--- src/rtl/proc_pkg.sv ---
// rtl/proc_pkg.sv - shared processor constants, FSM and owner encodings
package proc_pkg;

    localparam int DW   = 8;
    localparam int AW   = 2;
    localparam int NREG = 4;

    typedef enum logic [1:0] {
        ST_IDLE   = 2'b00,
        ST_LOCK_A = 2'b01,
        ST_LOCK_B = 2'b10
    } state_t;

    typedef enum logic [1:0] {
        OWN_IDLE = 2'b00,
        OWN_A    = 2'b01,
        OWN_B    = 2'b10
    } owner_t;

endpackage

--- src/rtl/reg_wr_arb_if.sv ---
// rtl/reg_wr_arb_if.sv - requester, read and debug signals of the register write arbiter
interface reg_wr_arb_if #(
    parameter int AW = proc_pkg::AW,
    parameter int DW = proc_pkg::DW
);
    logic          a_valid;
    logic          a_lock;
    logic [AW-1:0] a_addr;
    logic [DW-1:0] a_data;
    logic          a_ready;
    logic          b_valid;
    logic          b_lock;
    logic [AW-1:0] b_addr;
    logic [DW-1:0] b_data;
    logic          b_ready;
    logic [AW-1:0] rd_addr;
    logic [DW-1:0] rd_data;
    logic          stall_clr;
    logic [7:0]    stall_cnt;
    logic [1:0]    owner;

    modport slave (
        input  a_valid, a_lock, a_addr, a_data,
        input  b_valid, b_lock, b_addr, b_data,
        input  rd_addr, stall_clr,
        output a_ready, b_ready, rd_data, stall_cnt, owner
    );

    modport master (
        output a_valid, a_lock, a_addr, a_data,
        output b_valid, b_lock, b_addr, b_data,
        output rd_addr, stall_clr,
        input  a_ready, b_ready, rd_data, stall_cnt, owner
    );
endinterface

--- src/rtl/rr_arb2.sv ---
// rtl/rr_arb2.sv - two-way round-robin grant with ownership hold and prio flop
module rr_arb2 (
    input  logic       clk,
    input  logic       rst,
    input  logic [1:0] req,
    input  logic [1:0] hold,
    output logic [1:0] gnt
);
    logic prio;

    always_comb begin
        gnt = 2'b00;
        if (rst) begin
            if (hold[0])            gnt[0] = req[0];
            else if (hold[1])       gnt[1] = req[1];
            else if (req == 2'b11)  gnt = prio ? 2'b10 : 2'b01;
            else                    gnt = req;
        end
    end

    // prio is ignored while a hold is active, so flipping on every beat of a
    // burst leaves the same value as flipping only on the releasing beat.
    always_ff @(posedge clk or negedge rst) begin
        if (!rst)         prio <= 1'b0;
        else if (gnt[0])  prio <= 1'b1;
        else if (gnt[1])  prio <= 1'b0;
    end
endmodule

--- src/rtl/reg_wr_arb.sv ---
// rtl/reg_wr_arb.sv - shared register-bank write port with lockable round-robin arbitration
module reg_wr_arb
    import proc_pkg::*;
#(
    parameter int NREG = proc_pkg::NREG,
    parameter int AW   = proc_pkg::AW,
    parameter int DW   = proc_pkg::DW
) (
    input  logic          clk,
    input  logic          rst,
    reg_wr_arb_if.slave   bus
);
    state_t        state;
    owner_t        owner_q;
    logic [1:0]    req, hold, gnt;
    logic          wr_en, stall;
    logic [AW-1:0] wr_addr;
    logic [DW-1:0] wr_data;
    logic [NREG-1:0] we;
    logic [DW-1:0] bank [NREG];
    logic [DW-1:0] rd_q;
    logic [7:0]    stall_q;

    assign req  = {bus.b_valid, bus.a_valid};
    assign hold = {state == ST_LOCK_B, state == ST_LOCK_A};

    rr_arb2 u_arb (
        .clk  (clk),
        .rst  (rst),
        .req  (req),
        .hold (hold),
        .gnt  (gnt)
    );

    assign bus.a_ready = gnt[0];
    assign bus.b_ready = gnt[1];

    assign wr_en   = |gnt;
    assign wr_addr = gnt[1] ? bus.b_addr : bus.a_addr;
    assign wr_data = gnt[1] ? bus.b_data : bus.a_data;
    assign stall   = (bus.a_valid & ~gnt[0]) | (bus.b_valid & ~gnt[1]);

    always_comb begin
        we = '0;
        if (wr_en) we[wr_addr] = 1'b1;
    end

    always_ff @(posedge clk or negedge rst) begin
        if (!rst) begin
            for (int i = 0; i < NREG; i++) bank[i] <= '0;
        end else begin
            for (int i = 0; i < NREG; i++)
                if (we[i]) bank[i] <= wr_data;
        end
    end

    // Same-cycle write to the read address is forwarded past the bank.
    always_ff @(posedge clk or negedge rst) begin
        if (!rst)                               rd_q <= '0;
        else if (wr_en && wr_addr == bus.rd_addr) rd_q <= wr_data;
        else                                    rd_q <= bank[bus.rd_addr];
    end

    always_ff @(posedge clk or negedge rst) begin
        if (!rst)                         stall_q <= '0;
        else if (bus.stall_clr)           stall_q <= '0;
        else if (stall && stall_q != 8'hFF) stall_q <= stall_q + 8'd1;
    end

    always_ff @(posedge clk or negedge rst) begin
        if (!rst) begin
            state   <= ST_IDLE;
            owner_q <= OWN_IDLE;
        end else begin
            case (state)
                ST_IDLE: begin
                    if (gnt[0] && bus.a_lock) begin
                        state   <= ST_LOCK_A;
                        owner_q <= OWN_A;
                    end else if (gnt[1] && bus.b_lock) begin
                        state   <= ST_LOCK_B;
                        owner_q <= OWN_B;
                    end
                end
                ST_LOCK_A: begin
                    if (gnt[0] && !bus.a_lock) begin
                        state   <= ST_IDLE;
                        owner_q <= OWN_IDLE;
                    end
                end
                ST_LOCK_B: begin
                    if (gnt[1] && !bus.b_lock) begin
                        state   <= ST_IDLE;
                        owner_q <= OWN_IDLE;
                    end
                end
                default: begin
                    state   <= ST_IDLE;
                    owner_q <= OWN_IDLE;
                end
            endcase
        end
    end

    assign bus.rd_data   = rd_q;
    assign bus.stall_cnt = stall_q;
    assign bus.owner     = owner_q;
endmodule
--- src/flat_wrapper.sv ---
// flat-port wrapper written by rule: the top's interface ports become plain ports
module reg_wr_arb_flat import proc_pkg::*;
#(
    parameter int NREG = proc_pkg::NREG,
    parameter int AW   = proc_pkg::AW,
    parameter int DW   = proc_pkg::DW
)
  (clk, rst, bus_a_valid, bus_a_lock, bus_a_addr, bus_a_data, bus_b_valid, bus_b_lock, bus_b_addr, bus_b_data, bus_rd_addr, bus_stall_clr, bus_a_ready, bus_b_ready, bus_rd_data, bus_stall_cnt, bus_owner);
  reg_wr_arb_if #(.AW(AW), .DW(DW)) bus_i ();
  input  logic clk;
  input  logic rst;
  input wire logic [$bits(bus_i.a_valid)-1:0] bus_a_valid;
  input wire logic [$bits(bus_i.a_lock)-1:0] bus_a_lock;
  input wire logic [$bits(bus_i.a_addr)-1:0] bus_a_addr;
  input wire logic [$bits(bus_i.a_data)-1:0] bus_a_data;
  input wire logic [$bits(bus_i.b_valid)-1:0] bus_b_valid;
  input wire logic [$bits(bus_i.b_lock)-1:0] bus_b_lock;
  input wire logic [$bits(bus_i.b_addr)-1:0] bus_b_addr;
  input wire logic [$bits(bus_i.b_data)-1:0] bus_b_data;
  input wire logic [$bits(bus_i.rd_addr)-1:0] bus_rd_addr;
  input wire logic [$bits(bus_i.stall_clr)-1:0] bus_stall_clr;
  output wire logic [$bits(bus_i.a_ready)-1:0] bus_a_ready;
  output wire logic [$bits(bus_i.b_ready)-1:0] bus_b_ready;
  output wire logic [$bits(bus_i.rd_data)-1:0] bus_rd_data;
  output wire logic [$bits(bus_i.stall_cnt)-1:0] bus_stall_cnt;
  output wire logic [$bits(bus_i.owner)-1:0] bus_owner;
  assign bus_i.a_valid = bus_a_valid;
  assign bus_i.a_lock = bus_a_lock;
  assign bus_i.a_addr = bus_a_addr;
  assign bus_i.a_data = bus_a_data;
  assign bus_i.b_valid = bus_b_valid;
  assign bus_i.b_lock = bus_b_lock;
  assign bus_i.b_addr = bus_b_addr;
  assign bus_i.b_data = bus_b_data;
  assign bus_i.rd_addr = bus_rd_addr;
  assign bus_i.stall_clr = bus_stall_clr;
  assign bus_a_ready = bus_i.a_ready;
  assign bus_b_ready = bus_i.b_ready;
  assign bus_rd_data = bus_i.rd_data;
  assign bus_stall_cnt = bus_i.stall_cnt;
  assign bus_owner = bus_i.owner;
  reg_wr_arb #(.NREG(NREG), .AW(AW), .DW(DW)) u_core (.clk(clk), .rst(rst), .bus(bus_i));
endmodule
--- config.mk ---
export PLATFORM = asap7
export DESIGN_NAME = reg_wr_arb_flat
export DESIGN_NICKNAME = d
export VERILOG_FILES = /design/src/rtl/proc_pkg.sv /design/src/rtl/reg_wr_arb_if.sv /design/src/rtl/rr_arb2.sv /design/src/rtl/reg_wr_arb.sv /design/src/flat_wrapper.sv
export SDC_FILE = /design/constraint.sdc
export NUM_CORES = 1
export LEC_CHECK = 0
export BUFFER_PORTS_ARGS = -buffer_cell BUFx4_ASAP7_75t_R
export CORE_MARGIN = 3
export CORE_UTILIZATION = 35
export CORNER = TC
export DETAILED_ROUTE_END_ITERATION = 10
export SETUP_SLACK_MARGIN = 50.0
export SLEW_MARGIN = 30
export SYNTH_ARGS = -nofsm -noshare
export SYNTH_HDL_FRONTEND = slang
export SYNTH_SLANG_ARGS = --single-unit
export TNS_END_PERCENT = 30
--- constraint.sdc ---
# times in ps, capacitances in fF
create_clock -name clk -period 404 [get_ports clk]
set_input_delay 40.4 -clock clk [delete_from_list [all_inputs] [get_ports clk]]
set_output_delay 40.4 -clock clk [all_outputs]
set_load 2 [all_outputs]
# Word-level counts from Yosys, hierarchy flattened
# Cells that the tools add are included.
# W data, S select, Z words.
# totals
reg_bits	51
latchBits	0
mem_bits_rw	0
rom_bits	0
mem_count	0
out_inout_bits	20
# classes
mux	25
n_reduce_logical	14
bitwise	6
mul	0
n_shift	0
n_addsub	1
n_eq_ne	8
n_div	0
magnitude_cmp	3
# ops
operator	n
$mux W8	6
$bmux W8 S2	1
$mux W2	8
$add A8 B1 Y8 const B	1
$ne A8 B8 Y1 const B	1
$logic_and A1 B1 Y1	7
$mux W1	7
$pmux W2 S3	1
$eq A2 B2 Y1 const B	2
$mux W4	1
$ne A2 B2 Y1 const B	2
$reduce_bool A2 Y1	2
$ge A3 B3 Y1 const B	1
$lt A2 B3 Y1 const B	1
$ne A3 B1 Y1 const B	1
$not A2 Y3	1
$reduce_and A3 Y1	1
$and A1 B1 Y1	2
$demux W1 S2	1
$eq A2 B1 Y1 const B	1
$eq A2 B2 Y1	1
$ge A2 B1 Y1 const B	1
$logic_not A1 Y1	2
$logic_not A2 Y1	1
other kinds (3)	4

# Longest topological paths before layout
# Gate-level depths: netlist of the first run.
# depth
word_depth	11
depth_mapped	8
mapped_depth_nobuf	6

# Hierarchy
# Synthesis of the first run repeated with hierarchy kept, for this count alone.
# unflattened
hier_cells	305
area_unflattened_um2	41.815
# modules_own_cells
module	cells_each	seq_area_each_um2	instances	area_each_um2
reg_wr_arb	292	18.954	1	40.357
rr_arb2	13	0.379	1	1.458

# Least setup slack after synthesis of the first run
# Ideal clock, no wire load.
# synth_path
path_type	register to register
from	register u_core.state[1]
to	register u_core.rd_q[0], in the netlist u_core.bus.rd_data[0]
setup_ps	18.9
t_required_ps	385.1
path_buffers	2
stages_incl_launch_ff	9
arrival_time_ps	276.2
setup_slack_ps	108.9
period_less_slack_ps	295.1
cell_sequence	DFFASRHQNx1 INVx5 MAJx3 BUFx6f NAND3x1 AO32x1 BUFx6f AOI21x1 OA21x2
# synth_via
elab_chain_len	8
elab_cells_between_ends	13
# synth_lines
item	line	text
start: declaration	reg_wr_arb.sv:13	state_t state;
start signal: assignment	reg_wr_arb.sv:72	state <= ST_IDLE;
start signal: assignment	reg_wr_arb.sv:78	state <= ST_LOCK_A;
start signal: assignment	reg_wr_arb.sv:81	state <= ST_LOCK_B;
$eq A2 B2 Y1	reg_wr_arb.sv:25	assign hold = {state == ST_LOCK_B, state == ST_LOCK_A};
$mux W1	rr_arb2.sv:15	else if (hold[1]) gnt[1] = req[1];
$mux W1	rr_arb2.sv:14	if (hold[0]) gnt[0] = req[0];
$mux W2 (*)	rr_arb2.sv:13	if (rst) begin
$mux W2	reg_wr_arb.sv:39	assign wr_addr = gnt[1] ? bus.b_addr : bus.a_addr;
$eq A2 B2 Y1	reg_wr_arb.sv:60	else if (wr_en && wr_addr == bus.rd_addr) rd_q <= wr_data;
$logic_and A1 B1 Y1	reg_wr_arb.sv:60	
$mux W8 (*)	reg_wr_arb.sv:60	
end signal: assignment	reg_wr_arb.sv:60	
end signal: assignment	reg_wr_arb.sv:61	else rd_q <= bank[bus.rd_addr];
end: declaration	reg_wr_arb.sv:21	logic [DW-1:0] rd_q;
# Mark *: on every way between the ends. The rest lies on a longest branch, timed or not.
# A chain may end at the register's enable or synchronous reset.

# Final worst setup path of the first run
# layout_path
from	register u_core.state[1]
to	output bus_b_ready
# layout_via
elab_chain_len	4
elab_cells_between_ends	5
# layout_lines
item	line	text
$eq A2 B2 Y1	reg_wr_arb.sv:25	
$mux W1	rr_arb2.sv:15	
$mux W1 (*)	rr_arb2.sv:14	
$mux W2 (*)	rr_arb2.sv:13	
end: declaration	flat_wrapper.sv:23	output wire logic [$bits(bus_i.b_ready)-1:0] bus_b_ready;
# Marks and branches as above.

==> qor.csv, run 1 <==
stage,metric,value,unit
yosys,yosys-top-cells-area,"DFFASRHQNx1 (43%), OA21x2 (10%), NAND2x1 (8.4%), AO21x1 (6.3%), AO211x2 (5.2%)",
worst_setup_path,path_cells,"INVx5, MAJx3, NAND2x2, INVx1, BUFx4",
global_route,gr-usage-m3,6.85,%
global_route,grt_busiest_layer,M2,
die,rows,40,
yosys,synth_top_area_share,43.3,%
timing,period_share,83.8,%
timing,fmax,2950,MHz
global_route,grt_util_m2,8.66,%
yosys,synth-compound-area-share,27.4,%
timing,finClkSkew,4.46,ps
timing,rsz0062_at_grt,no,
drt,m2_length,380,µm
worst_setup_path,crit_family,flip-flops,
flow_run,maxCapViolCount,0,
drt,drc_errors,0,
final_layout,final_util,43.8,%
yosys,ys_seq_elements,51,
yosys,synth_area,44.6,µm²
clocking,cts_setup_buffers,0,
global_route,grt_pass1_wl,1490,µm
clocking,clkSinkCount,51,
yosys,ys_seq_area_share,43.3,%
clocking,cts-resized-gates,0,
placement,hpwl,744,µm
final_layout,area_growth,19.2,%
worst_setup_path,required,364,ps
drt,first_pass_iters,3,
yosys,synth_xor_area_share,1.96,%
worst_setup_path,cp_num_buf_inv,3,
drt,wl_per_cell,1.99,µm
worst_setup_path,cp.arrival,298,ps
die,ios,49,
die,coreArea,121,µm²
yosys,ys_async_sr_fraction,100,%
worst_setup_path,crit_slowest_cell,DFFASRHQNx1,
clocking,cts_tree,done,
timing,min_period,339,ps
placement,io_buffers,48,
timing,slew_violations,0,
yosys,synth_cells,317,
power_and_ir_drop,p_leak,36.6,nW
timing,setup_viol,0,
final_layout,nets,437,
yosys,synth_comb_area_leader,compound AO/OA/AOI/OAI gates,
yosys,yosysWarnings,1,
timing,final_hold_viol_count,0,
drt,drtIter0Drc,62,
worst_setup_path,worstSetupStartpointType,register,
drt,wirelength,974,µm
clocking,numCtsBuffers,5,
yosys,synthSimpleGateAreaFrac,17.3,%
clocking,clk_pin_slew,25,ps
timing,worstMarginPinSlew,92.6,ps
worst_setup_path,crit_type,register to primary output,
power_and_ir_drop,report.power.total,0.629,mW
drt,m4RoutedLength,122,µm
yosys,synth_top_area_cell,DFFASRHQNx1,
timing,tns,0,ps
worst_setup_path,r2r_slack,73,ps
drt,vias,3048,
drt,wl_m3,424,µm
global_route,grt_start_max_net_pins,35,
clocking,htree_levels,2,
power_and_ir_drop,powerDensity,11800,mW/mm²
worst_hold_path,hold_class,primary input to register,
global_route,grtUsagem4,2.15,%
global_route,first_global_vias,2785,
yosys,ys_types,30,
final_layout,antenna_cells,0,
drt,routed_via_density,6.23,
status,outcome,"finished, final reports clean",
clocking,clock_latency,59,ps
clocking,cts-root-buf,BUFx4,
placement,gp_congestion,0.535,
die,dieArea,299,µm²
worst_setup_path,max_stage_delay,83,ps
die,fp.dieW,17.3,µm
global_route,overflow,0,
worst_setup_path,cp-end-kind,primary output,
timing,hold_ws,11.0,ps
die,initial_core_util,36.8,%
yosys,ys.flop_type,DFFASRHQNx1,
global_route,grt_util_all_layers,3.90,%
final_layout,layout-drive-gt1-share,35.0,%
power_and_ir_drop,peakVddDrop,4.18,mV
drt,drtAntennaViolNets,0,
yosys,avgSynthCellArea,0.141,µm²
die,die_h,17.3,µm
clocking,cts_buffer_depth,2,
timing,maxSlewHeadroom,71.1,%
worst_setup_path,crit_fanout,16,
yosys,synthAdderAreaFrac,0.327,%
routing by layer:
layer | up-vias | share of wire [%]
M7 | - | 0
M6 | 0 | 0
M5 | 0 | 4.7
M4 | 34 | 13
M3 | 164 | 44
M2 | 1676 | 39
M1 | 1174 | -
repair_timing:
| action | 4_1_cts | 5_1_grt |
|---|---|---|
| endpoints found under the setup margin | 0 | 0 |
| hold endpoints to repair | 6 | 0 |
| hold buffers | 3 | 0 |
worst reg2reg max path, delay by kind of cell (launching register included):
kind / cells / stage delay [ps]
AOI/OAI and AO/OA: 4 / 167
buffers and inverters: 1 / 18
adders and majority gates: 1 / 45
DFF: 1 / 85
placed cells by master, fill, tap and decap left out:
cell type	n
AND2x2	9
AND3x1	14
AND4x1	2
AO211x2	10
AO21x1	32
AO22x1	1
AO32x1	2
AOI21x1	3
BUFx2	4
BUFx3	2
BUFx4	53
BUFx8	2
DFFASRHQNx1	51
INVx1	45
INVx2	1
INVx5	1
MAJx3	1
NAND2x1	43
NAND2x2	1
NAND3x1	1
NOR2x1	10
OA211x2	9
OA21x2	44
OA33x2	4
OAI21x1	2
OR2x2	2
OR3x1	3
OR4x1	1
TIEHIx1	51
XNOR2x1	5
cell type report:
type / instances / area, µm²
fill: 634 / 68.1
multi-input combinational: 199 / 20.9
sequential: 51 / 19.3
timing repair buffer: 53 / 5.29
tap: 80 / 2.33
tie: 51 / 2.23
inverter: 47 / 2.13
clock buffer: 8 / 0.933
cell families (layout without fill, tap and decap cells):
kind of cell | Yosys count | count (layout)
adders and majority gates | 1 | 1
AOI/OAI and AO/OA | 107 | 107
DFF | 51 | 51
and+or+nand+nor | 86 | 86
xor gates and xnor gates | 5 | 5
other | 1 | 51
buffers and inverters | 66 | 108
sequential cells by signal, summed over array words and instances (netlist names):
signal / cells
u_core.u_arb.prio: 1
u_core.state: 2
u_core.bus.rd_data: 8
u_core.bank: 32
u_core.bus.stall_cnt: 8
Yosys cell counts (all sizes together), types with 2 or more instances:
cell / number
DFFASRHQN: 51
INV: 47
NAND2: 44
OA21: 44
AO21: 32
BUF: 19
AND3: 14
AO211: 10
NOR2: 10
AND2: 9
OA211: 9
XNOR2: 5
OA33: 4
AOI21: 3
OR3: 3
AND4: 2
AO32: 2
OAI21: 2
OR2: 2
per-stage QoR:
step                instance area, µm²  worst slack [ps]  instances
finish                            53.2              65.4        489
detailed placement                52.0              78.6        478
floorplan                         46.8               109        367
global route                      53.2              51.2        489
CTS                               53.2              62.6        489
global placement                  52.0              81.8        478
power by group:
group	total, mW	internal [mW]	switching [mW]
sequential	0.281	0.233	0.0488
clock	0.0871	0.0415	0.0456
combinational	0.261	0.148	0.113
total	0.629	0.422	0.207
path summary, 6_finish.rpt:
| check | from | endpoint | cells after the start |
|---|---|---|---|
| setup / recovery | u_core.state[1] | bus_b_ready | 5 |
| hold / removal | bus_stall_clr | u_core.bus.stall_cnt[7] | 3 |
| setup reg to reg | u_core.state[1] | u_core.bus.rd_data[6] | 6 |
| hold reg to reg | u_core.bus.stall_cnt[7] | u_core.bus.stall_cnt[7] | 1 |
| max in group asynchronous | rst | u_core.bank[0] | 3 |
| min in group asynchronous | rst | u_core.state[0] | 3 |
(Power assumes the default switching activity.)
==> inputs of run 2 (changes only) <==
- clock period: 404 -> 320 ps (I/O delays scaled with it)
==> qor.csv, run 2 (synthesis gave the netlist of run 1 again) <==
stage,metric,value,unit
die,coreArea,121,µm²
clocking,clkSinkCount,51,
timing,finClkSkew,3.96,ps
worst_setup_path,cp_num_buf_inv,2,
worst_setup_path,required,364,ps
drt,routed_via_density,6.31,
worst_setup_path,cp.arrival,333,ps
final_layout,layout-drive-gt1-share,42.7,%
worst_setup_path,crit_family,compound AO/OA/AOI/OAI gates,
timing,min_period,289,ps
timing,maxSlewHeadroom,49.4,%
clocking,htree_levels,2,
global_route,grt_pass1_wl,1580,µm
worst_hold_path,hold_class,primary input to register,
global_route,first_global_vias,2956,
worst_setup_path,cpMostUsedCell,AO211x2,
placement,pre_cts_ws,8.83,ps
worst_setup_path,path_cells,"INVx5, MAJx3, NAND2x2, BUFx3, AO211x2, AO211x2, OA21x2",
final_layout,nets,464,
final_layout,num-fill-cells,643,
final_layout,antenna_cells,0,
die,initial_core_util,36.8,%
die,dieArea,299,µm²
global_route,grt_start_max_net_pins,52,
placement,io_buffers,48,
status,outcome,"finished, final reports clean",
timing,finalWorstSetupSlack,30.7,ps
clocking,cts_buffer_depth,2,
drt,first_pass_iters,4,
timing,tns,0,ps
worst_setup_path,cp-end-kind,register,
die,fp.dieW,17.3,µm
final_layout,final_util,46.6,%
global_route,grt_util_all_layers,4.05,%
drt,drtAntennaViolNets,0,
worst_setup_path,crit_fanout,8,
drt,drtIter0Drc,45,
drt,vias,3254,
final_layout,regMostFlops,u_core.bank,
die,rows,40,
drt,wl_per_cell,2.00,µm
clocking,numCtsBuffers,5,
die,die_h,17.3,µm
final_layout,regArea,19.3,µm²
worst_setup_path,max_stage_delay,76,ps
worst_setup_path,worstSetupStartpointType,register,
final_layout,largest_register_ffs,32,
timing,period_share,90.4,%
drt,drc_errors,0,
timing,rsz0062_at_grt,yes,
worst_setup_path,crit_type,register to register,
clocking,cts-root-buf,BUFx4,
placement,hpwl,749,µm
power_and_ir_drop,peakVddDrop,4.68,mV
final_layout,multiInputGateArea,21.5,µm²
global_route,overflow,0,
placement,placed_cell_area,52.4,µm²
power_and_ir_drop,p_leak,42.8,nW
flow_run,maxCapViolCount,0,
final_layout,mostFrequentLayoutCells,"BUFx4 (52), DFFASRHQNx1 (51), TIEHIx1 (51), OA21x2 (44)",
drt,wirelength,1030,µm
timing,slew_violations,0,
power_and_ir_drop,powerDensity,14800,mW/mm²
final_layout,stdcell_area,56.5,µm²
clocking,clk_pin_slew,28,ps
timing,worstMarginPinSlew,162,ps
final_layout,layout_commonest_cell,BUFx4,
timing,fmax,3460,MHz
timing,final_hold_viol_count,0,
clocking,clock_latency,59,ps
timing,setup_viol,0,
clocking,cts_tree,done,
placement,gp_congestion,0.528,
die,ios,49,
worst_setup_path,crit_slowest_cell,DFFASRHQNx1,
final_layout,area_growth,26.6,%
-- run 2: cell types whose count changed in the layout (fill, tap and decap cells not counted), moves of 9 or more --
cell / previous run / this run
AO21x2: 0 / 10
BUFx3: 2 / 20
BUFx6f: 0 / 9
AO21x1: 32 / 22
-- run 2: where the power goes --
group / total (mW) / switching (mW) / internal (mW)
clock: 0.109 / 0.0640 / 0.0449
combinational: 0.373 / 0.155 / 0.218
sequential: 0.352 / 0.0581 / 0.294
total: 0.834 / 0.277 / 0.557
-- run 2: metal layers --
| layer | routed length [µm] | share of wire (%) | global-route usage (%) |
|---|---|---|---|
| M4 | 121 | 12 | 1.88 |
| M7 | 0 | 0 | 0 |
| M5 | 56 | 5.4 | 1.80 |
| M3 | 467 | 45 | 7.39 |
| M2 | 388 | 38 | 8.81 |
| M6 | 0 | 0 | 0 |
-- run 2: what timing repair did --
action	CTS	global route
hold buffers	2	0
pin swaps	7	9
gates resized for setup	13	7
setup buffers	16	7
hold endpoints to repair	1	0
endpoints found under the setup margin	48	50
cloned	1	1
-- run 2: layout make-up --
| cell class | count | area share (%) |
|---|---|---|
| Tap cell | 80 | 4.13 |
| Sequential cell | 51 | 34.2 |
| Clock buffer | 6 | 1.27 |
| Clock inverter | 2 | 0.310 |
| Timing Repair Buffer | 78 | 14.2 |
| Multi-Input combinational cell | 201 | 38.1 |
| Tie cell | 51 | 3.95 |
| Inverter | 47 | 3.85 |
-- run 2: path summary, 6_finish.rpt --
check	from	end	slack (ps)	depth (start not counted)
max	u_core.state[1]	u_core.bus.rd_data[6]	31	7
min	bus_b_lock	u_core.state[1]	15	3
max reg2reg	u_core.state[1]	u_core.bus.rd_data[6]	31	7
min reg2reg	u_core.bus.stall_cnt[7]	u_core.bus.stall_cnt[7]	61	1
max in group asynchronous	rst	u_core.bank[27]	259	2
min in group asynchronous	rst	u_core.u_arb.prio	18	2
-- run 2: per-stage QoR --
stage | total power, mW | std cells | hold WS [ps]
finish | 0.834 | 516 | 14.9
global route | 0.865 | 516 | 11.4
CTS | 0.825 | 508 | 13.2
detailed placement | 0.697 | 481 | 53.0
global placement | 0.695 | 481 | 52.8
floorplan | 0.634 | 367 | 10.8
-- run 2: worst min-delay path, delay by kind of cell --
kind / cells / cell delay, ps
buf+inv: 1 / 22
compound gates: 2 / 38
==> inputs of run 3 (changes only) <==
- REMOVE_ABC_BUFFERS: not set -> 1
==> qor.csv, run 3 (synthesis gave the netlist of run 1 again) <==
stage,metric,value,unit
worst_setup_path,worstSetupStartpointType,register,
power_and_ir_drop,switching_share,33.3,%
global_route,grt_util_all_layers,4.21,%
clocking,clkSinkCount,51,
global_route,grt_pass1_wl,1610,µm
timing,worstMarginPinSlew,134,ps
timing,maxSlewHeadroom,58.2,%
placement,pre_cts_ws,12.2,ps
drt,wirelength,1090,µm
timing,finalWorstSetupSlack,23.3,ps
timing,tns,0,ps
drt,routed_via_density,6.40,
clocking,cts-root-buf,BUFx4,
power_and_ir_drop,seqPwrFrac,41.8,%
final_layout,layout-drive-gt1-share,43.6,%
die,fp.dieW,17.3,µm
die,rows,40,
power_and_ir_drop,intPower,0.567,mW
placement,dp.cells,485,
power_and_ir_drop,comb_power_share,45.7,%
drt,drtIter0Drc,55,
drt,drtAntennaViolNets,0,
timing,period_share,92.7,%
die,die_h,17.3,µm
worst_setup_path,crit_type,register to register,
timing,min_period,297,ps
power_and_ir_drop,p_clk_share,12.5,%
drt,m4RoutedLength,146,µm
global_route,grt_start_max_net_pins,42,
timing,rsz0062_at_grt,yes,
clocking,numCtsBuffers,5,
clocking,clk_pin_slew,28,ps
drt,wl_m3,490,µm
final_layout,antenna_cells,0,
placement,io_buffers,48,
timing,fmax,3370,MHz
status,outcome,"finished, final reports clean",
die,ios,49,
placement,gp_congestion,0.533,
timing,setup_viol,0,
drt,m2_length,409,µm
drt,wl_per_cell,2.08,µm
timing,final_hold_viol_count,0,
final_layout,nets,473,
final_layout,fin_cells,525,
drt,first_pass_iters,4,
drt,drc_errors,0,
drt,routed.top_layer,M5,
die,dieArea,299,µm²
power_and_ir_drop,switching_power,0.284,mW
final_layout,mostFrequentLayoutCells,"BUFx4 (52), DFFASRHQNx1 (51), TIEHIx1 (51), INVx1 (44), OA21x2 (44)",
clocking,htree_levels,2,
final_layout,largest_register_ffs,32,
power_and_ir_drop,p_leak,43.9,nW
worst_setup_path,cp-end-kind,register,
final_layout,layout_commonest_cell,BUFx4,
global_route,overflow,0,
final_layout,area_growth,29.2,%
timing,slew_violations,0,
placement,hpwl,747,µm
clocking,clock_latency,60,ps
clocking,cts_tree,done,
final_layout,final_util,47.5,%
worst_setup_path,required,364,ps
flow_run,maxCapViolCount,0,
worst_hold_path,hold_class,primary input to register,
worst_setup_path,crit_fanout,6,
worst_setup_path,cp.arrival,340,ps
drt,vias,3360,
clocking,cts_buffer_depth,2,
die,initial_core_util,36.8,%
global_route,first_global_vias,2951,
timing,finClkSkew,4.51,ps
power_and_ir_drop,peakVddDrop,5.71,mV
power_and_ir_drop,powerDensity,14800,mW/mm²
final_layout,regMostFlops,u_core.bank,
die,coreArea,121,µm²
==> run 3: final timing paths <==
check	from	end	slack [ps]	cells after the start
min in group asynchronous	rst	u_core.u_arb.prio	15	4
max in group asynchronous	rst	u_core.bank[12]	237	4
worst min register to register	u_core.bus.stall_cnt[7]	u_core.bus.stall_cnt[7]	61	1
worst max register to register	u_core.state[1]	u_core.bus.rd_data[2]	23	7
worst max-delay path	u_core.state[1]	u_core.bus.rd_data[2]	23	7
worst min-delay path	bus_b_lock	u_core.state[1]	14	3
==> run 3: final cells by class <==
cell class | count | area [µm²]
flip-flops and latches | 51 | 19.3
tie cells | 51 | 2.23
multi-input cells | 203 | 22.1
clock buffers | 7 | 0.787
repair buffers | 85 | 8.60
fillers | 610 | 63.7
well taps | 80 | 2.33
inverters | 47 | 2.14
clock inverters | 1 | 0.0875
==> run 3: power groups by stage <==
stage	registers [mW]	clock network (mW)	logic [mW]
3_5_place_dp	0.359	0	0.341
2_1_floorplan	0.355	0	0.261
6_report	0.356	0.106	0.389
4_1_cts	0.353	0.109	0.378
5_1_grt	0.361	0.114	0.408
3_3_place_gp	0.359	0	0.339
==> run 3: what timing repair did <==
item / CTS / global route
hold buffers: 5 / 0
setup endpoints to repair: 48 / 50
hold endpoints to repair: 11 / 0
cloned: 4 / 2
setup buffers: 18 / 3
gates resized for setup: 11 / 8
pin swaps: 12 / 5
==> run 3: through the flow <==
step / hold WS (ps) / instance area [µm²] / total power [mW]
4_1_cts: 13.3 / 56.8 / 0.840
6_report: 14.4 / 57.6 / 0.851
3_5_place_dp: 32.2 / 52.6 / 0.700
3_3_place_gp: 32.0 / 52.6 / 0.698
2_1_floorplan: 10.8 / 44.6 / 0.615
5_1_grt: 10.8 / 57.6 / 0.882
==> run 3: per-layer routing <==
layer  global-route usage [%]  up-vias
M1                          -     1257
M2                       9.16     1874
M3                       7.68      200
M4                       2.44       29
M5                       1.36        0
M6                          0        0
M7                          0        -
==> run 3: critical path: stages (launching register included) <==
cell and delay, ps:
DFFASRHQNx1 76, INVx5 15, MAJx3 44, NAND2x2 27, BUFx6f 25, AO211x2 36
AO211x2 33, OA21x2 21
